Note: the PDK is modified. The flow below ran on ASAP7 with modified .lib files, in which the cells' delays, pin capacitances and power were randomly rescaled. The results are therefore not those of the original ASAP7. The other PDK files (.lef, .gds, wire RC) are unchanged.

**src/rtl/led_matrix_scroller.sv**
```systemverilog
// led_matrix_scroller: column-scans a ROWS x COLS LED matrix and scrolls a
// switch-selected message segment out of a writable column-pattern memory.
// Selection, descriptor and scroll changes are applied only at frame
// boundaries so a frame never mixes two positions or messages.
//
// Ports:
//   clk, reset    system clock, synchronous active-high reset
//   sel           one-hot message select switches
//   mem_we/addr/wdata           pattern memory write port (one column)
//   desc_we/idx/start/end/dir   descriptor write port (idx NUM_MSG = error slot)
//   row_out       row drive for the displayed column
//   col_out       one-hot column enable, column 0 on the MSB
//   active_msg    applied slot, NUM_MSG+1 = blank
//   sel_error     applied selection is multi-hot
module led_matrix_scroller #(
  parameter int ROWS       = 8,
  parameter int COLS       = 8,
  parameter int NUM_MSG    = 8,
  parameter int MEM_DEPTH  = 256,
  parameter int SCAN_DIV   = 10000,
  parameter int SCROLL_DIV = 200000,
  localparam int AW = $clog2(MEM_DEPTH),
  localparam int IW = $clog2(NUM_MSG + 1),
  localparam int SW = $clog2(NUM_MSG + 2)
) (
  input  logic               clk,
  input  logic               reset,
  input  logic [NUM_MSG-1:0] sel,
  input  logic               mem_we,
  input  logic [AW-1:0]      mem_addr,
  input  logic [ROWS-1:0]    mem_wdata,
  input  logic               desc_we,
  input  logic [IW-1:0]      desc_idx,
  input  logic [AW-1:0]      desc_start,
  input  logic [AW-1:0]      desc_end,
  input  logic               desc_dir,
  output logic [ROWS-1:0]    row_out,
  output logic [COLS-1:0]    col_out,
  output logic [SW-1:0]      active_msg,
  output logic               sel_error
);

  localparam int CW       = (COLS > 1) ? $clog2(COLS) : 1;
  localparam int SCAN_W   = $clog2(SCAN_DIV);
  localparam int SCROLL_W = $clog2(SCROLL_DIV);

  localparam logic [SW-1:0] BLANK = SW'(NUM_MSG + 1);
  localparam logic [SW-1:0] ERR   = SW'(NUM_MSG);

  // ---------------- prescalers ----------------
  logic [SCAN_W-1:0]   scan_cnt;
  logic                scan_tick;
  logic [SCROLL_W-1:0] scroll_cnt;
  logic                scroll_tick;

  always_ff @(posedge clk) begin
    if (reset) begin
      scan_cnt  <= '0;
      scan_tick <= 1'b0;
    end else if (scan_cnt == SCAN_W'(SCAN_DIV - 1)) begin
      scan_cnt  <= '0;
      scan_tick <= 1'b1;
    end else begin
      scan_cnt  <= scan_cnt + SCAN_W'(1);
      scan_tick <= 1'b0;
    end
  end

  always_ff @(posedge clk) begin
    if (reset) begin
      scroll_cnt  <= '0;
      scroll_tick <= 1'b0;
    end else if (scroll_cnt == SCROLL_W'(SCROLL_DIV - 1)) begin
      scroll_cnt  <= '0;
      scroll_tick <= 1'b1;
    end else begin
      scroll_cnt  <= scroll_cnt + SCROLL_W'(1);
      scroll_tick <= 1'b0;
    end
  end

  // ---------------- selection decode ----------------
  logic [NUM_MSG-1:0] sel_q;
  logic [SW-1:0]      dec_slot;

  always_ff @(posedge clk) begin
    if (reset) sel_q <= '0;
    else       sel_q <= sel;
  end

  always_comb begin
    dec_slot = BLANK;
    if (sel_q == '0) begin
      dec_slot = BLANK;
    end else if ((sel_q & (sel_q - NUM_MSG'(1))) != '0) begin
      dec_slot = ERR;
    end else begin
      for (int unsigned k = 0; k < NUM_MSG; k++) begin
        if (sel_q[k]) dec_slot = SW'(k);
      end
    end
  end

  // ---------------- descriptor table ----------------
  logic [AW-1:0]  d_start [NUM_MSG+1];
  logic [AW-1:0]  d_end   [NUM_MSG+1];
  logic           d_dir   [NUM_MSG+1];
  logic [NUM_MSG:0] desc_dirty;
  logic           desc_ok;
  logic           frame_edge;

  assign desc_ok = desc_we && (32'(desc_idx) <= 32'(NUM_MSG));

  // A written slot is flagged dirty; if it is the slot applied at the next
  // boundary it is reloaded exactly like a selection change.
  always_ff @(posedge clk) begin
    if (reset) begin
      for (int unsigned i = 0; i <= NUM_MSG; i++) begin
        d_start[i] <= '0;
        d_end[i]   <= '0;
        d_dir[i]   <= 1'b0;
      end
      desc_dirty <= '0;
    end else begin
      if (frame_edge) desc_dirty <= '0;
      if (desc_ok) begin
        d_start[desc_idx]    <= desc_start;
        d_end[desc_idx]      <= desc_end;
        d_dir[desc_idx]      <= desc_dir;
        desc_dirty[desc_idx] <= 1'b1;
      end
    end
  end

  // ---------------- pattern memory ----------------
  logic [ROWS-1:0] mem [MEM_DEPTH];

  always_ff @(posedge clk) begin
    if (mem_we) mem[mem_addr] <= mem_wdata;
  end

  // ---------------- scan / scroll state ----------------
  logic [CW-1:0] c;
  logic [AW-1:0] pos;
  logic [AW-1:0] rd_ptr;
  logic          pending;
  logic [AW-1:0] act_start;
  logic [AW-1:0] act_end;
  logic          act_dir;
  logic [AW-1:0] addr_q;
  logic          blank_q;
  logic [CW-1:0] col_q;

  logic [IW-1:0] new_idx;
  logic          new_is_blank;
  logic          reload;
  logic [AW-1:0] new_start;
  logic [AW-1:0] new_end;
  logic          new_dir;
  logic          invalid;
  logic          row_blank;
  logic [AW-1:0] next_rd;
  logic [AW-1:0] step_pos;

  assign frame_edge   = scan_tick && (c == CW'(COLS - 1));
  assign new_idx      = IW'(dec_slot);
  assign new_is_blank = (dec_slot == BLANK);
  assign reload       = (dec_slot != active_msg) ||
                        (!new_is_blank && desc_dirty[new_idx]);
  assign new_start    = new_is_blank ? '0   : d_start[new_idx];
  assign new_end      = new_is_blank ? '0   : d_end[new_idx];
  assign new_dir      = new_is_blank ? 1'b0 : d_dir[new_idx];
  assign invalid      = (act_end < act_start);
  assign row_blank    = (active_msg == BLANK) || invalid;

  always_comb begin
    next_rd = pos;
    if (c != '0) begin
      next_rd = (rd_ptr == act_end) ? act_start : rd_ptr + AW'(1);
    end
  end

  // A scroll_tick coinciding with the boundary counts as pending.
  always_comb begin
    step_pos = pos;
    if (invalid) begin
      step_pos = act_start;
    end else if (pending || scroll_tick) begin
      if (!act_dir) step_pos = (pos == act_end)   ? act_start : pos + AW'(1);
      else          step_pos = (pos == act_start) ? act_end   : pos - AW'(1);
    end
  end

  always_ff @(posedge clk) begin
    if (reset) begin
      c          <= '0;
      pos        <= '0;
      rd_ptr     <= '0;
      pending    <= 1'b0;
      active_msg <= BLANK;
      sel_error  <= 1'b0;
      act_start  <= '0;
      act_end    <= '0;
      act_dir    <= 1'b0;
      addr_q     <= '0;
      blank_q    <= 1'b1;
      col_q      <= '0;
    end else begin
      if (scan_tick) begin
        addr_q  <= next_rd;
        rd_ptr  <= next_rd;
        blank_q <= row_blank;
        col_q   <= c;
      end
      if (frame_edge) begin
        c       <= '0;
        pending <= 1'b0;
        if (reload) begin
          active_msg <= dec_slot;
          sel_error  <= (dec_slot == ERR);
          act_start  <= new_start;
          act_end    <= new_end;
          act_dir    <= new_dir;
          pos        <= new_start;
        end else begin
          pos <= step_pos;
        end
      end else begin
        if (scan_tick)   c       <= c + CW'(1);
        if (scroll_tick) pending <= 1'b1;
      end
    end
  end

  // ---------------- output stage ----------------
  logic            fetch;
  logic [COLS-1:0] col_onehot;

  always_comb begin
    col_onehot = '0;
    for (int unsigned k = 0; k < COLS; k++) begin
      col_onehot[k] = (col_q == CW'(COLS - 1 - k));
    end
  end

  always_ff @(posedge clk) begin
    if (reset) begin
      fetch   <= 1'b0;
      row_out <= '0;
      col_out <= '0;
    end else begin
      fetch <= scan_tick;
      if (fetch) begin
        row_out <= blank_q ? '0 : mem[addr_q];
        col_out <= col_onehot;
      end
    end
  end

endmodule

```
**config.mk**
```make
export PLATFORM = asap7
export DESIGN_NAME = led_matrix_scroller
export DESIGN_NICKNAME = d
export VERILOG_FILES = /design/src/rtl/led_matrix_scroller.sv
export SDC_FILE = /design/constraint.sdc
export NUM_CORES = 2
export LEC_CHECK = 0
export BUFFER_PORTS_ARGS = -buffer_cell BUFx2_ASAP7_75t_R
export CAP_MARGIN = 25
export CORE_MARGIN = 3
export CORE_UTILIZATION = 40
export CORNER = TC
export DETAILED_ROUTE_END_ITERATION = 16
export MAX_ROUTING_LAYER = M5
export PLACE_DENSITY = 0.6
export SLEW_MARGIN = 10
export SYNTH_ARGS = -nofsm -noshare
export SYNTH_HDL_FRONTEND = slang
export SYNTH_SLANG_ARGS = --single-unit
export TC_NLDM_LIB_FILES = /design/modified/asap7sc7p5t_AO_RVT_TT_nldm_211120.lib /design/modified/asap7sc7p5t_INVBUF_RVT_TT_nldm_220122.lib /design/modified/asap7sc7p5t_OA_RVT_TT_nldm_211120.lib /design/modified/asap7sc7p5t_SIMPLE_RVT_TT_nldm_211120.lib /design/modified/asap7sc7p5t_SEQ_RVT_TT_nldm_220123.lib
export TNS_END_PERCENT = 30
```
**constraint.sdc**
```tcl
# times in ps, capacitances in fF
create_clock -name clk -period 341 [get_ports clk]
set_input_delay 34.1 -clock clk [delete_from_list [all_inputs] [get_ports clk]]
set_output_delay 34.1 -clock clk [all_outputs]
set_load 10 [all_outputs]
```
**asap7_excerpts/config.mk**
```make
# Some lines of asap7/config.mk
# The design's config.mk overrides what is set with ?=.
export DONT_USE_CELLS          = *x1p*_ASAP7* *xp*_ASAP7*
export DONT_USE_CELLS          += SDF* ICG*
export MIN_ROUTING_LAYER       ?= M2
export MIN_CLK_ROUTING_LAYER   ?= M4
export MAX_ROUTING_LAYER       ?= M7
```
**asap7_excerpts/tech.lef**
```lef
# Some lines of asap7/lef/asap7_tech_1x_201209.lef
LAYER M2
  TYPE ROUTING ;
  DIRECTION HORIZONTAL ;
  WIDTH 0.018 ;
  PITCH 0.045 0.036 ;
END M2
LAYER M3
  TYPE ROUTING ;
  DIRECTION VERTICAL ;
  PITCH 0.036 ;
  WIDTH 0.018 ;
END M3
LAYER M4
  TYPE ROUTING ;
  DIRECTION HORIZONTAL ;
  PITCH 0.048 ;
  WIDTH 0.024 ;
END M4
LAYER M5
  TYPE ROUTING ;
  DIRECTION VERTICAL ;
  PITCH 0.048 ;
  WIDTH 0.024 ;
END M5
LAYER M6
  TYPE ROUTING ;
  DIRECTION HORIZONTAL ;
  PITCH 0.064 ;
  WIDTH 0.032 ;
END M6
LAYER M7
  TYPE ROUTING ;
  DIRECTION VERTICAL ;
  PITCH 0.064 ;
  WIDTH 0.032 ;
  TYPE ROUTING ;
  DIRECTION VERTICAL ;
END M7
# Some lines of asap7/lef/asap7sc7p5t_28_R_1x_220121a.lef
SITE asap7sc7p5t
  CLASS CORE ;
  SIZE 0.054 BY 0.270 ;
END asap7sc7p5t
```
**asap7_excerpts/setRC.tcl**
```tcl
# Some lines of asap7/setRC.tcl
# Resistance in kohm and capacitance in fF, per um of wire. Final timing uses extracted values instead.
set_layer_rc -layer M2 -resistance 4.62311E-02 -capacitance 1.84542E-01
set_layer_rc -layer M3 -resistance 3.63251E-02 -capacitance 1.53955E-01
set_layer_rc -layer M4 -resistance 2.03083E-02 -capacitance 1.89434E-01
set_layer_rc -layer M5 -resistance 1.93005E-02 -capacitance 1.71593E-01
set_layer_rc -layer M6 -resistance 1.18619E-02 -capacitance 1.76146E-01
set_layer_rc -layer M7 -resistance 1.25311E-02 -capacitance 1.47030E-01
set_wire_rc -signal -resistance 3.23151E-02 -capacitance 1.73323E-01
set_wire_rc -clock -resistance 5.13971E-02 -capacitance 1.44549E-01
```
**asap7_excerpts/modified/cells.lib**
```liberty
/* modified .lib: these are not the original PDK's values */
/* Excerpt of the modified library that the flow read. It holds, for a selection of cell families,
   the type with the most instances after synthesis. It also covers part of the worst setup path
   after layout. Delay tables are given for some arcs of that path, cut to the rows and columns near
   its slews and loads. Of an arc's conditions, only those that set its delay on the path are kept.
   The other tables are samples, cut to their first index points. All files have the units and
   conditions of the first. Everything else is left out. */
/* /design/modified/asap7sc7p5t_AO_RVT_TT_nldm_211120.lib (modified) */
library (asap7sc7p5t_AO_RVT_TT_nldm_211120) {
  delay_model : table_lookup;
  capacitive_load_unit (1,ff);
  leakage_power_unit : "1pW";
  time_unit : "1ps";
  voltage_unit : "1V";
  nom_voltage : 0.7;
  lu_table_template (delay_template_7x7_x1) {
    variable_1 : input_net_transition;
    variable_2 : total_output_net_capacitance;
  }
  power_lut_template (power_template_7x7_x1) {
    variable_1 : input_transition_time;
    variable_2 : total_output_net_capacitance;
  }
  cell (AO21x1_ASAP7_75t_R) {
    area : 0.08748;
    leakage_power () {
      value : 117.693;
    }
    pin (Y) {
      direction : output;
      function : "(A1 * A2) + (B)";
      max_capacitance : 46.08;
      timing () {
        related_pin : "B";
        timing_sense : positive_unate;
        timing_type : combinational;
        when : "(!A1 * A2)";
        cell_fall (delay_template_7x7_x1) {
          index_1 ("10, 20");
          index_2 ("0.72, 1.44, 2.88");
          values ( \
            "24.926, 28.3742, 34.3219", \
            "27.8177, 31.2429, 37.2005" \
          );
        }
      }
      internal_power () {
        related_pin : "B";
        when : "(!A1 * !A2)";
        rise_power (power_template_7x7_x1) {
          index_1 ("5, 10, 20");
          index_2 ("0.72, 1.44");
          values ( \
            "0.0535682, 0.0557168", \
            "0.0513634, 0.0533906", \
            "0.0492031, 0.0509116" \
          );
        }
      }
    }
    pin (A1) {
      direction : input;
      capacitance : 0.505983;
      rise_capacitance : 0.505983;
      fall_capacitance : 0.498206;
    }
    pin (A2) {
      direction : input;
      capacitance : 0.518718;
      rise_capacitance : 0.518718;
      fall_capacitance : 0.518345;
    }
    pin (B) {
      direction : input;
      capacitance : 0.519371;
      rise_capacitance : 0.513704;
      fall_capacitance : 0.519371;
    }
  }
}
/* /design/modified/asap7sc7p5t_INVBUF_RVT_TT_nldm_220122.lib (modified) */
library (asap7sc7p5t_INVBUF_RVT_TT_nldm_211120) {
  lu_table_template (delay_template_7x7_x1) {
    variable_1 : input_net_transition;
    variable_2 : total_output_net_capacitance;
  }
  cell (BUFx10_ASAP7_75t_R) {
    area : 0.20412;
    pin (Y) {
      direction : output;
      function : "A";
      max_capacitance : 368.64;
      timing () {
        related_pin : "A";
        timing_sense : positive_unate;
        timing_type : combinational;
        cell_fall (delay_template_7x7_x1) {
          index_1 ("40, 80, 160");
          index_2 ("23.04, 46.08");
          values ( \
            "47.0885, 56.5528", \
            "59.6072, 69.2691", \
            "76.8943, 87.0258" \
          );
        }
      }
    }
    pin (A) {
      direction : input;
      capacitance : 1.00176;
      rise_capacitance : 1.00176;
      fall_capacitance : 1.00159;
    }
  }
  cell (BUFx2_ASAP7_75t_R) {
    area : 0.0729;
    leakage_power () {
      value : 144.612;
    }
    pin (Y) {
      direction : output;
      function : "A";
      max_capacitance : 92.16;
    }
    pin (A) {
      direction : input;
      capacitance : 0.443452;
      rise_capacitance : 0.443452;
      fall_capacitance : 0.443411;
    }
  }
  cell (INVx1_ASAP7_75t_R) {
    area : 0.04374;
    leakage_power () {
      value : 63.9485;
    }
    pin (Y) {
      direction : output;
      function : "!A";
      max_capacitance : 46.08;
      timing () {
        related_pin : "A";
        timing_sense : negative_unate;
        timing_type : combinational;
        cell_rise (delay_template_7x7_x1) {
          index_1 ("5, 10");
          index_2 ("0.72, 1.44");
          values ( \
            "7.87415, 11.219", \
            "9.91727, 13.2421" \
          );
        }
      }
    }
    pin (A) {
      direction : input;
      capacitance : 0.452547;
      rise_capacitance : 0.452547;
      fall_capacitance : 0.452342;
    }
  }
}
/* /design/modified/asap7sc7p5t_OA_RVT_TT_nldm_211120.lib (modified) */
library (asap7sc7p5t_OA_RVT_TT_nldm_211120) {
  lu_table_template (delay_template_7x7_x1) {
    variable_1 : input_net_transition;
    variable_2 : total_output_net_capacitance;
  }
  cell (OA211x2_ASAP7_75t_R) {
    area : 0.11664;
    leakage_power () {
      value : 171.122;
    }
    pin (Y) {
      direction : output;
      function : "(A1 * B * C) + (A2 * B * C)";
      max_capacitance : 92.16;
      timing () {
        related_pin : "B";
        timing_sense : positive_unate;
        timing_type : combinational;
        when : "(A1 * A2 * C)";
        cell_fall (delay_template_7x7_x1) {
          index_1 ("10, 20, 40, 80, 160");
          index_2 ("1.44, 2.88");
          values ( \
            "39.7822, 44.1483", \
            "43.3467, 47.6917", \
            "51.546, 55.8336", \
            "66.5902, 70.9967", \
            "89.5072, 94.5066" \
          );
        }
      }
    }
    pin (A1) {
      direction : input;
      capacitance : 0.444164;
      rise_capacitance : 0.439642;
      fall_capacitance : 0.444164;
    }
    pin (A2) {
      direction : input;
      capacitance : 0.470386;
      rise_capacitance : 0.470152;
      fall_capacitance : 0.470386;
    }
    pin (B) {
      direction : input;
      capacitance : 0.358369;
      rise_capacitance : 0.358369;
      fall_capacitance : 0.35267;
    }
    pin (C) {
      direction : input;
      capacitance : 0.368053;
      rise_capacitance : 0.368053;
      fall_capacitance : 0.360229;
    }
  }
}
/* /design/modified/asap7sc7p5t_SIMPLE_RVT_TT_nldm_211120.lib (modified) */
library (asap7sc7p5t_SIMPLE_RVT_TT_nldm_211120) {
  lu_table_template (delay_template_7x7_x1) {
    variable_1 : input_net_transition;
    variable_2 : total_output_net_capacitance;
  }
  power_lut_template (power_template_7x7_x1) {
    variable_1 : input_transition_time;
    variable_2 : total_output_net_capacitance;
  }
  cell (AND2x2_ASAP7_75t_R) {
    area : 0.08748;
    leakage_power () {
      value : 262.125;
    }
    pin (Y) {
      direction : output;
      function : "(A * B)";
      max_capacitance : 92.16;
      timing () {
        related_pin : "A";
        timing_sense : positive_unate;
        timing_type : combinational;
        cell_rise (delay_template_7x7_x1) {
          index_1 ("5, 10");
          index_2 ("1.44, 2.88");
          values ( \
            "16.4821, 19.5214", \
            "17.5095, 20.5397" \
          );
        }
      }
    }
    pin (A) {
      direction : input;
      capacitance : 0.507492;
      rise_capacitance : 0.507492;
      fall_capacitance : 0.493608;
    }
    pin (B) {
      direction : input;
      capacitance : 0.552638;
      rise_capacitance : 0.552326;
      fall_capacitance : 0.552638;
    }
  }
  cell (MAJx2_ASAP7_75t_R) {
    area : 0.13122;
    leakage_power () {
      value : 334.29;
    }
    pin (Y) {
      direction : output;
      function : "(A * B) + (A * C) + (B * C)";
      max_capacitance : 92.16;
      timing () {
        related_pin : "A";
        timing_sense : positive_unate;
        timing_type : combinational;
        cell_rise (delay_template_7x7_x1) {
          index_1 ("5, 10");
          index_2 ("1.44, 2.88, 5.76");
          values ( \
            "13.9562, 16.4326, 20.6375", \
            "14.9062, 17.3777, 21.5824" \
          );
        }
      }
    }
    pin (A) {
      direction : input;
      capacitance : 0.430285;
      rise_capacitance : 0.430023;
      fall_capacitance : 0.430285;
    }
    pin (B) {
      direction : input;
      capacitance : 0.811951;
      rise_capacitance : 0.805514;
      fall_capacitance : 0.811951;
    }
    pin (C) {
      direction : input;
      capacitance : 0.690487;
      rise_capacitance : 0.690487;
      fall_capacitance : 0.689888;
    }
  }
  cell (NAND2x1_ASAP7_75t_R) {
    area : 0.08748;
    leakage_power () {
      value : 94.8849;
    }
    pin (Y) {
      direction : output;
      function : "(!A) + (!B)";
      max_capacitance : 46.08;
      timing () {
        related_pin : "A";
        timing_sense : negative_unate;
        timing_type : combinational;
        cell_rise (delay_template_7x7_x1) {
          index_1 ("5, 10, 20");
          index_2 ("0.72, 1.44, 2.88");
          values ( \
            "9.75447, 12.5408, 17.9754", \
            "11.3669, 14.2448, 19.6612", \
            "14.8057, 17.6292, 23.1128" \
          );
        }
      }
    }
    pin (A) {
      direction : input;
      capacitance : 1.0595;
      rise_capacitance : 1.0595;
      fall_capacitance : 1.02075;
    }
    pin (B) {
      direction : input;
      capacitance : 1.05965;
      rise_capacitance : 1.05806;
      fall_capacitance : 1.05965;
    }
  }
  cell (NOR2x1_ASAP7_75t_R) {
    area : 0.08748;
    leakage_power () {
      value : 86.9866;
    }
    pin (Y) {
      direction : output;
      function : "(!A * !B)";
      max_capacitance : 46.08;
      timing () {
        related_pin : "A";
        timing_sense : negative_unate;
        timing_type : combinational;
        cell_rise (delay_template_7x7_x1) {
          index_1 ("5, 10, 20");
          index_2 ("0.72, 1.44");
          values ( \
            "10.0658, 13.1087", \
            "11.6966, 14.7635", \
            "14.2857, 17.6984" \
          );
        }
      }
      internal_power () {
        related_pin : "B";
        rise_power (power_template_7x7_x1) {
          index_1 ("5, 10, 20");
          index_2 ("0.72, 1.44");
          values ( \
            "0.132287, 0.13488", \
            "0.128093, 0.132082", \
            "0.125213, 0.127339" \
          );
        }
      }
    }
    pin (A) {
      direction : input;
      capacitance : 0.931265;
      rise_capacitance : 0.896281;
      fall_capacitance : 0.931265;
    }
    pin (B) {
      direction : input;
      capacitance : 0.945977;
      rise_capacitance : 0.945977;
      fall_capacitance : 0.94368;
    }
  }
  cell (OR3x1_ASAP7_75t_R) {
    area : 0.08748;
    leakage_power () {
      value : 118.544;
    }
    pin (Y) {
      direction : output;
      function : "(A) + (B) + (C)";
      max_capacitance : 46.08;
      timing () {
        related_pin : "B";
        timing_sense : positive_unate;
        timing_type : combinational;
        cell_fall (delay_template_7x7_x1) {
          index_1 ("10, 20");
          index_2 ("0.72, 1.44");
          values ( \
            "27.1421, 30.5484", \
            "29.4178, 32.8255" \
          );
        }
      }
    }
    pin (A) {
      direction : input;
      capacitance : 0.63883;
      rise_capacitance : 0.63883;
      fall_capacitance : 0.636565;
    }
    pin (B) {
      direction : input;
      capacitance : 0.597307;
      rise_capacitance : 0.585082;
      fall_capacitance : 0.597307;
    }
    pin (C) {
      direction : input;
      capacitance : 0.597616;
      rise_capacitance : 0.584251;
      fall_capacitance : 0.597616;
    }
  }
  cell (XNOR2x2_ASAP7_75t_R) {
    area : 0.16038;
    leakage_power () {
      value : 210.518;
    }
    pin (Y) {
      direction : output;
      function : "(A * B) + (!A * !B)";
      max_capacitance : 92.16;
      timing () {
        related_pin : "A";
        timing_sense : positive_unate;
        timing_type : combinational;
        when : "B";
        cell_rise (delay_template_7x7_x1) {
          index_1 ("5, 10");
          index_2 ("1.44, 2.88");
          values ( \
            "20.3331, 23.7646", \
            "21.4052, 24.8363" \
          );
        }
      }
    }
    pin (A) {
      direction : input;
      capacitance : 0.81703;
      rise_capacitance : 0.81345;
      fall_capacitance : 0.81703;
    }
    pin (B) {
      direction : input;
      capacitance : 0.789892;
      rise_capacitance : 0.789892;
      fall_capacitance : 0.702047;
    }
  }
}
/* /design/modified/asap7sc7p5t_SEQ_RVT_TT_nldm_220123.lib (modified) */
library (asap7sc7p5t_SEQ_RVT_TT_nldm_220123) {
  lu_table_template (delay_template_7x7) {
    variable_1 : input_net_transition;
    variable_2 : total_output_net_capacitance;
  }
  power_lut_template (passive_power_template_7x1) {
    variable_1 : input_transition_time;
  }
  cell (DFFHQNx1_ASAP7_75t_R) {
    area : 0.2916;
    leakage_power () {
      value : 298.658;
    }
    pin (QN) {
      direction : output;
      function : "IQN";
      max_capacitance : 46.08;
    }
    pin (CLK) {
      direction : input;
      capacitance : 0.469989;
      rise_capacitance : 0.469722;
      fall_capacitance : 0.469989;
      internal_power () {
        when : "(!D * !QN)";
        fall_power (passive_power_template_7x1) {
          index_1 ("5, 10");
          values ( \
            "0.418901, 0.416396" \
          );
        }
      }
    }
    pin (D) {
      direction : input;
      capacitance : 0.553234;
      rise_capacitance : 0.553234;
      fall_capacitance : 0.550149;
    }
    ff (IQN,IQNN) {
      clocked_on : "CLK";
      next_state : "!D";
    }
  }
  cell (DFFHQNx3_ASAP7_75t_R) {
    area : 0.32076;
    pin (QN) {
      direction : output;
      function : "IQN";
      max_capacitance : 92.16;
      timing () {
        related_pin : "CLK";
        timing_sense : non_unate;
        timing_type : rising_edge;
        cell_fall (delay_template_7x7) {
          index_1 ("5, 10, 20");
          index_2 ("1.44, 2.88, 5.76");
          values ( \
            "43.3171, 46.576, 51.773", \
            "44.4788, 47.7301, 52.9315", \
            "46.6734, 49.927, 55.1278" \
          );
        }
      }
    }
    pin (CLK) {
      direction : input;
      capacitance : 0.470509;
      rise_capacitance : 0.470509;
      fall_capacitance : 0.470242;
    }
    pin (D) {
      direction : input;
      capacitance : 0.553093;
      rise_capacitance : 0.553093;
      fall_capacitance : 0.550414;
    }
    ff (IQN,IQNN) {
      clocked_on : "CLK";
      next_state : "!D";
    }
  }
}
```
Results with the modified .lib:
== After elaboration in Yosys (flattened, before gate mapping) ==
Memory sizes are Yosys's and may differ from the RTL's. A register that Yosys moved wholly into a read port is not among the register bits.
Cells that the tools add are included.

* Bitwise gates (word level): 2
* Add/sub/neg operators: 7
* Mux-type cells: 49
* Magnitude comparators: 5
* Reductions and logical operators: 21
* Equal/unequal tests: 17

{| class="wikitable"
|+ Operators by type and width
! operator !! number
|-
| 2-to-1 mux 8 bit || 15
|-
| 2-to-1 mux 4 bit || 13
|-
| 2-to-1 mux 9 bit || 3
|-
| equality test 8 bit || 3
|-
| adder 18 x 1 -> 18 bit, second input constant || 1
|-
| equality test 18 bit, second input constant || 1
|-
| adder 8 x 1 -> 8 bit, second input constant || 2
|-
| 2-to-1 mux 1 bit || 16
|-
| OR reduction 8 bit || 2
|-
| subtractor 8 x 1 -> 8 bit, second input constant || 2
|-
| equality test 3 bit, second input constant || 5
|-
| adder 14 x 1 -> 14 bit, second input constant || 1
|-
| equality test 14 bit, second input constant || 1
|-
| equality test 4 bit, second input constant || 3
|-
| less-than comparator 4 x 5 -> 1 bit, second input constant || 2
|-
| OR 9 bit || 1
|-
| bitwise AND 8 bit || 1
|-
| zero test 8 bit || 1
|-
| less-than comparator 8 bit || 1
|-
| nonzero test 8 bit || 1
|-
| equality test 3 x 2 -> 1 bit, second input constant || 2
|-
| nonzero test 3 bit || 2
|-
| OR reduction 2 bit || 3
|-
| binary-select mux 1 bit (select 4 bit) || 1
|-
| 12 further kinds || 18
|}

* Word-level logic and storage cells: 125
* Memory bits (writable): 2,201
* Register bits: 114
* Memories: 4

{| class="wikitable"
|+ Memory list
! memory !! words !! width !! read ports !! clocked after memory_dff !! wr ports !! RTL line !! text
|-
| mem || 256 || 8 || 1 || 1 || 1 || 136 || <nowiki>logic [ROWS-1:0] mem [MEM_DEPTH];</nowiki>
|-
| d_end || 9 || 8 || 1 || 0 || 9 || 106 || <nowiki>logic [AW-1:0] d_end [NUM_MSG+1];</nowiki>
|-
| d_start || 9 || 8 || 1 || 0 || 9 || 105 || <nowiki>logic [AW-1:0] d_start [NUM_MSG+1];</nowiki>
|-
| d_dir || 9 || 1 || 1 || 0 || 9 || 107 || <nowiki>logic d_dir [NUM_MSG+1];</nowiki>
|}

== Logic depth before layout (Yosys ltp) ==
* Word-level depth: 16
* Depth in mapped cells: 14
* Gate-level depth less buffers: 9

== Worst setup path after synthesis ==
Ideal clock, no wire load.

* Path kind: register -> register
* Start point: reg sel_q[2]
* End point: reg pos[6]
* Stages on the path, launching flop included: 14
* Period minus slack after synthesis: 388.5 ps
* Slack: -47.5 ps
* Library setup time: 10.8 ps
* Data required time: 330.2 ps
* Arrival time: 377.7 ps
* Cells stage by stage: DFFHQNx1 > AND2x4 > AND3x1 > BUFx4f > OA21x2 > BUFx3 > NAND2x2 > BUFx3 > OR2x2 > OA211x2 > OR4x1 > NAND2x1 > AO32x1 > BUFx2

* Word-level cells in the longest chain between the ends: 14
* Elaborated cells on any way between the ends: 24
* Classes of those cells: add/sub: 1; eq/ne: 2; mux: 12; bitwise: 1; reduce/logical: 7; memory: 1

{| class="wikitable"
|+ RTL lines
! item !! RTL line !! text
|-
| start: declaration || 83 || <nowiki>logic [NUM_MSG-1:0] sel_q;</nowiki>
|-
| start signal: assignment || 88 || <nowiki>else sel_q <= sel;</nowiki>
|-
| branches (longest 7 deep; another with subtractor 8 x 1 -> 8 bit) || - ||
|-
| 2-to-1 mux 4 bit (*) || 93 || <nowiki>if (sel_q == '0) begin</nowiki>
|-
| binary-select mux 1 bit (select 4 bit) / equality test 4 bit (equally long branches) || 169, 167 ||
|-
| 2-to-1 mux 1 bit (implied by the code) / zero test 1 bit (equally long branches) || 169 || <nowiki>(!new_is_blank && desc_dirty[new_idx]);</nowiki>
|-
| logical AND 1 bit || 169 ||
|-
| logical OR 1 bit || 168 || <nowiki>assign reload = (dec_slot != active_msg) ||</nowiki>
|-
| nonzero test 3 bit (no line) || - ||
|-
| AND reduction 2 bit (no line) || - ||
|-
| end signal: assignment || 224 || <nowiki>pos <= new_start;</nowiki>
|-
| end signal: assignment || 226 || <nowiki>pos <= step_pos;</nowiki>
|-
| end: declaration || 144 || <nowiki>logic [AW-1:0] pos;</nowiki>
|}

Mark *: on every way between the ends. The select of a mux whose other input is x is not followed.
A chain may end at the register's enable or synchronous reset.

== Use of the excerpt's cells after synthesis ==
{| class="wikitable"
|+ Instances and area
! cell type !! number !! total area (µm²)
|-
| AO21x1 || 2,854 || 249.668
|-
| DFFHQNx1 || 2,323 || 677.387
|-
| NOR2x1 || 1,914 || 167.437
|-
| BUFx2 || 1,262 || 92.000
|-
| AND2x2 || 825 || 72.171
|-
| NAND2x1 || 763 || 66.747
|-
| OA211x2 || 635 || 74.066
|-
| INVx1 || 588 || 25.719
|-
| OR3x1 || 231 || 20.208
|-
| XNOR2x2 || 37 || 5.934
|-
| MAJx2 || 1 || 0.131
|-
| types not in the excerpt (32) || 1,408 || 154.023
|-
| total || 12,841 || 1,605.491
|}

== Worst setup path after layout, arc by arc ==
Loads are pin plus wire capacitance. Wire resistance can move a delay away from a plain table lookup.

* Path kind: register -> register
* Clock arrival at the launching flip-flop: 136.3 ps

{| class="wikitable"
|+ Arcs
! cell type !! timing arc !! edge in and out !! input wire delay (ps) !! input slew (ps) !! fanout !! load capacitance (fF) !! arc delay (ps) !! output arrival (ps)
|-
| DFFHQNx3 || CLK to QN || rise to fall || 0.0 || 16.7 || 3 || 4.97 || 52.6 || 189.0
|-
| BUFx12f || A to Y || fall to fall || 1.2 || 26.0 || 4 || 13.23 || 26.7 || 216.8
|-
| BUFx12f || A to Y || fall to fall || 5.7 || 24.8 || 18 || 22.64 || 28.2 || 250.7
|-
| BUFx10 || A to Y || fall to fall || 12.9 || 46.4 || 34 || 30.45 || 45.5 || 309.2
|-
| OA211x2 || B to Y || fall to fall || 10.6 || 50.3 || 1 || 0.60 || 52.9 || 372.7
|-
| AO21x1 || B to Y || fall to fall || 0.0 || 13.8 || 1 || 0.61 || 25.5 || 398.2
|-
| AO221x1 || A2 to Y || fall to fall || 0.1 || 10.3 || 1 || 0.78 || 35.1 || 433.4
|-
| OA211x2 || B to Y || fall to fall || 0.1 || 14.7 || 1 || 1.31 || 41.0 || 474.5
|-
| AO21x1 || B to Y || fall to fall || 0.2 || 16.1 || 1 || 2.49 || 34.2 || 508.9
|-
| OA21x2 || A1 to Y || fall to fall || 0.8 || 26.0 || 1 || 0.60 || 29.2 || 538.8
|-
| OA211x2 || A2 to Y || fall to fall || 0.0 || 9.4 || 1 || 0.84 || 33.6 || 572.4
|-
| OR3x1 || B to Y || fall to fall || 0.1 || 14.3 || 1 || 0.61 || 27.6 || 600.1
|}

* Arrival time: 600.2 ps
* Data required time: 473.6 ps
* Slack: -126.5 ps

Results with the modified .lib:
==> metrics.md <==
| Metric | Value |
|---|---|
| Failing checks | setup timing |
| Max-cap violation count | 0 |
| Setup violators final | 37 |
| R2R setup slack | -127 ps |
| Total GRT Usage | 0.134 |
| Worst rel slew slack | 0.0432 |
| # diodes | 0 |
| Cells after Synth | 12800 |
| Total grt overflow | 0 |
| Post-synth top area share | 0.422 |
| Hold worst-path end | d_start[4][2]$_SDFFCE_PN0P_ |
| Clock Sinks | 2323 |
| Nets | 13100 |
| Xor-xnor portion of the synthesized cell area | 0.00479 |
| Compound-cell area share of the yosys netlist | 0.267 |
| Final Util | 0.443 |
| Layout cell share with drive strength beyond 1 | 0.277 |
| M3 routed WL | 21000 µm |
| Via count | 115000 |
| Clock root buffer | BUFx16f |
| Pwr dens | 8680 mW/mm² |
| Crit path cell chain | BUFx12f, BUFx12f, BUFx10, OA211x2, AO21x1, AO221x1, OA211x2, AO21x1, OA21x2, OA211x2, OR3x1 |
| Port Buffers | 69 |
| DR vias/cell | 8.29 |
| Highest routed layer | M5 |
| Hold Path Origin | desc_start[2] |
| CTS H-tree lvls | 4 |
| HPWL reported at the end of detailed placement | 28700 µm |
| Distinct cells, synth | 43 |
| Synth area leader | DFFHQNx1 |
| Post-route cell area | 0.00176 mm² |
| Remaining antenna violation count | 0 |
| Largest family of logic cells by synthesized area | compound AO/OA/AOI/OAI gates |
| Worst EP required | 474 ps |
| Final Wtd Congestion | 0.661 |
| Most frequent CP cell | OA211x2 |
| Adder-cell share of the synthesized area | 0.0000817 |
| Outcome | complete, but fails checks |
| Routed wire per std cell | 3.14 µm |
| Final wirelength | 43400 µm |
| Length of routed wiring on M2 | 17000 µm |
| Top post-synthesis cells by area | DFFHQNx1 (42%), AO21x1 (16%), NOR2x1 (10%) |
| Pins over their slew limit | 0 |
| Setup WS post-layout | -127 ps |
| Die footprint | 0.00481 mm² |
| Inserted Clock Buffers | 155 |
| RSZ-0062 raised after global routing | yes |
| Worst EP arrival | 600 ps |
| CTS Buffer Depth | 4 |
| CTS tree | done |
| Hold Slack | 21.7 ps |
| I/O pin count | 70 |
| Fin. Hold Viols | 0 |
| Dpl cell area | 0.00165 mm² |
| Vias in the first global route | 100000 |
| Worst-path clk slew | 21 ps |
| Die Wd | 69.4 µm |
| CORE AREA | 0.00398 mm² |
| Fmax | 2140 MHz |
| Worst min path class | in -> reg |
| M4 Wirelength | 4520 µm |
| Hold Crit Depth | 6 |
| First-pass GRT wire length | 62200 µm |
| Worst-margin pin slew | 306 ps |
| Yosys reg bits | 2323 |
| Chip height | 69.4 µm |
| YS warnings | 6 |
| RR Endpoint | row_out[3]$_SDFFE_PP0P_ |
| Fin cells | 13800 |
| Endpoint class of the critical path | register |
| Post-synthesis sequential area ratio | 0.422 |
| Final-layout fill cell count | 18600 |
| Highest net fanout along the worst path | 34 |
| Fraction of the mapped netlist area in simple logic gates | 0.229 |
| Starting Density | 0.403 |
| Layout area overhead | 9.76% |
| Final Skew | 13.4 ps |
| Mean Syn Cell Area | 0.125 µm² |
| Largest net degree at the start of global routing | 52 |
| Mapped Area | 0.00161 mm² |
| Slowest cell on the critical path | OA211x2 |
| Lkg Pwr | 2200 nW |
| Initial DRC Count | 2788 |
| Post-Place Cells | 13300 |
| Syn nets | 12900 |
| Remaining DRCs | 0 |
| Critical path startpoint category | register |
| Clk Latency, worst-skew pair | 142 ps |
| FF-to-FF path depth | 11 |
| Crit Path Category | reg -> reg |
| Min cycle time layout | 468 ps |
| Worst vdd ir | 0.00500 V |
| Detailed Routing Iterations Pass 1 | 5 |
| Placement row count | 233 |
| Tcrit/Tclk final | 1.37 |
| Largest stage delay on the critical path | 53 ps |
layer usage:
layer  vias to the layer above  global-route usage
M1                       43200                   -
M3                        6591               0.212
M4                         604              0.0234
M5                           0              0.0151
M6                           0                   -
M2                       64300               0.247
M7                           -                   -
cell usage in the layout, fill, tap and decap left out, types with 97 or more instances in the layout:
master / synthesis / layout
AND2x2: 825 / 822
OA21x2: 341 / 342
INVx1: 588 / 604
OR2x2: 142 / 141
OR3x1: 231 / 230
BUFx3: 55 / 586
AO32x1: 97 / 97
OAI21x1: 104 / 104
DFFHQNx1: 2323 / 2318
BUFx6f: 4 / 440
OA211x2: 635 / 635
BUFx24: 0 / 139
AO21x1: 2854 / 2850
AND3x1: 239 / 237
NOR2x1: 1914 / 1913
BUFx2: 1262 / 264
NAND2x1: 763 / 762
AOI21x1: 102 / 102
report_power, final:
group	leakage, nW	internal [mW]	switching (mW)
logic	1400	0.836	0.897
registers	656	6.58	0.405
clock network	140	3.56	3.02
total	2200	11.0	4.32
worst max path at each step:
stage	start	end	slack (ps)	cells after the start
after global routing	register	row_out[3]$_SDFFE_PP0P_	-124	14
after CTS	register	row_out[5]$_SDFFE_PP0P_	-108	12
after detailed placement	register	row_out[6]$_SDFFE_PP0P_	-118	11
after global placement	register	row_out[6]$_SDFFE_PP0P_	-114	11
final	register	row_out[3]$_SDFFE_PP0P_	-127	11
after floorplan	register	row_out[7]$_SDFFE_PP0P_	-40	11
timing repair:
item / 4_1_cts / 5_1_grt
pin swaps: 14 / 50
hold buffers: 204 / 0
endpoints found under the setup margin: 37 / 38
gates cloned: 6 / 10
gates resized for setup: 84 / 71
endpoints found under the hold margin: 836 / 0
setup buffers: 34 / 28
Yosys cell counts:
cell type,count
INVx1,588
AOI21x1,102
XNOR2x2,37
OAI21x1,104
OR5x1,5
AO221x1,63
BUFx4f,8
NOR2x1,1914
OA22x2,3
OR4x1,26
OA21x2,341
NAND2x1,763
AO33x2,4
AND2x4,1
AO222x2,2
BUFx3,55
DFFHQNx1,2323
INVx2,2
AO32x1,97
AO22x1,38
AO21x1,2854
AND2x2,825
AND5x1,7
OA33x2,6
AOI221x1,6
AOI211x1,28
NOR3x1,1
XOR2x2,11
BUFx6f,4
AO211x2,1
OA31x2,1
AND4x1,34
AOI22x1,3
NAND3x1,2
OA211x2,635
BUFx2,1262
OR2x2,142
AND3x1,239
MAJx2,1
OR3x1,231
NAND2x2,1
OA221x2,3
OAI22x1,68
kinds of logic (layout without fill, tap and decap cells):
kind of cell             count (synthesis)  after routing
flip-flops                            2323           2323
AO/OA/AOI/OAI                         4359           4360
XOR/XNOR                                48             48
adder cells (fa/ha/maj)                  1              1
buffers and inverters                 1919           2208
AND/OR/NAND/NOR                       4191           4191
cell type report:
| class | count | area (µm²) | area share |
|---|---|---|---|
| flip-flops and latches | 2323 | 678 | 0.384 |
| inverters | 590 | 26.6 | 0.0151 |
| repair buffers | 1342 | 147 | 0.0836 |
| clock inverters | 71 | 9.01 | 0.00511 |
| clock buffers | 202 | 76.1 | 0.0432 |
| multi-input cells | 8600 | 805 | 0.457 |
| well taps | 701 | 20.4 | 0.0116 |
| repair inverters | 3 | 0.554 | 0.000314 |
sequential cells by signal, indices dropped and copies added (netlist names), 3 cells and up, named ones only:
signal      count
act_end         8
act_start       8
active_msg      4
addr_q          8
c               3
col_out         8
col_q           3
d_dir           9
d_end          72
d_start        72
desc_dirty      9
mem          2048
pos             8
row_out         8
scan_cnt       14
scroll_cnt     18
sel_q           8
worst max-delay path: cells and delay by family, from the launching register on:
| kind | cells | cell delay, ps |
|---|---|---|
| flip-flops | 1 | 53 |
| buffers and inverters | 3 | 100 |
| AO/OA/AOI/OAI | 7 | 251 |
| AND/OR/NAND/NOR | 1 | 28 |
per-stage QoR:
stage	power [mW]	setup TNS (ps)	setup slack, ps
detailed placement	8.85	-1877	-118
finish	15.3	-1857	-127
floorplan	8.54	-942	-39.6
global placement	8.83	-1733	-114
global route	15.7	-2177	-124
CTS	15.3	-1560	-108
(Power assumes the default switching activity.)
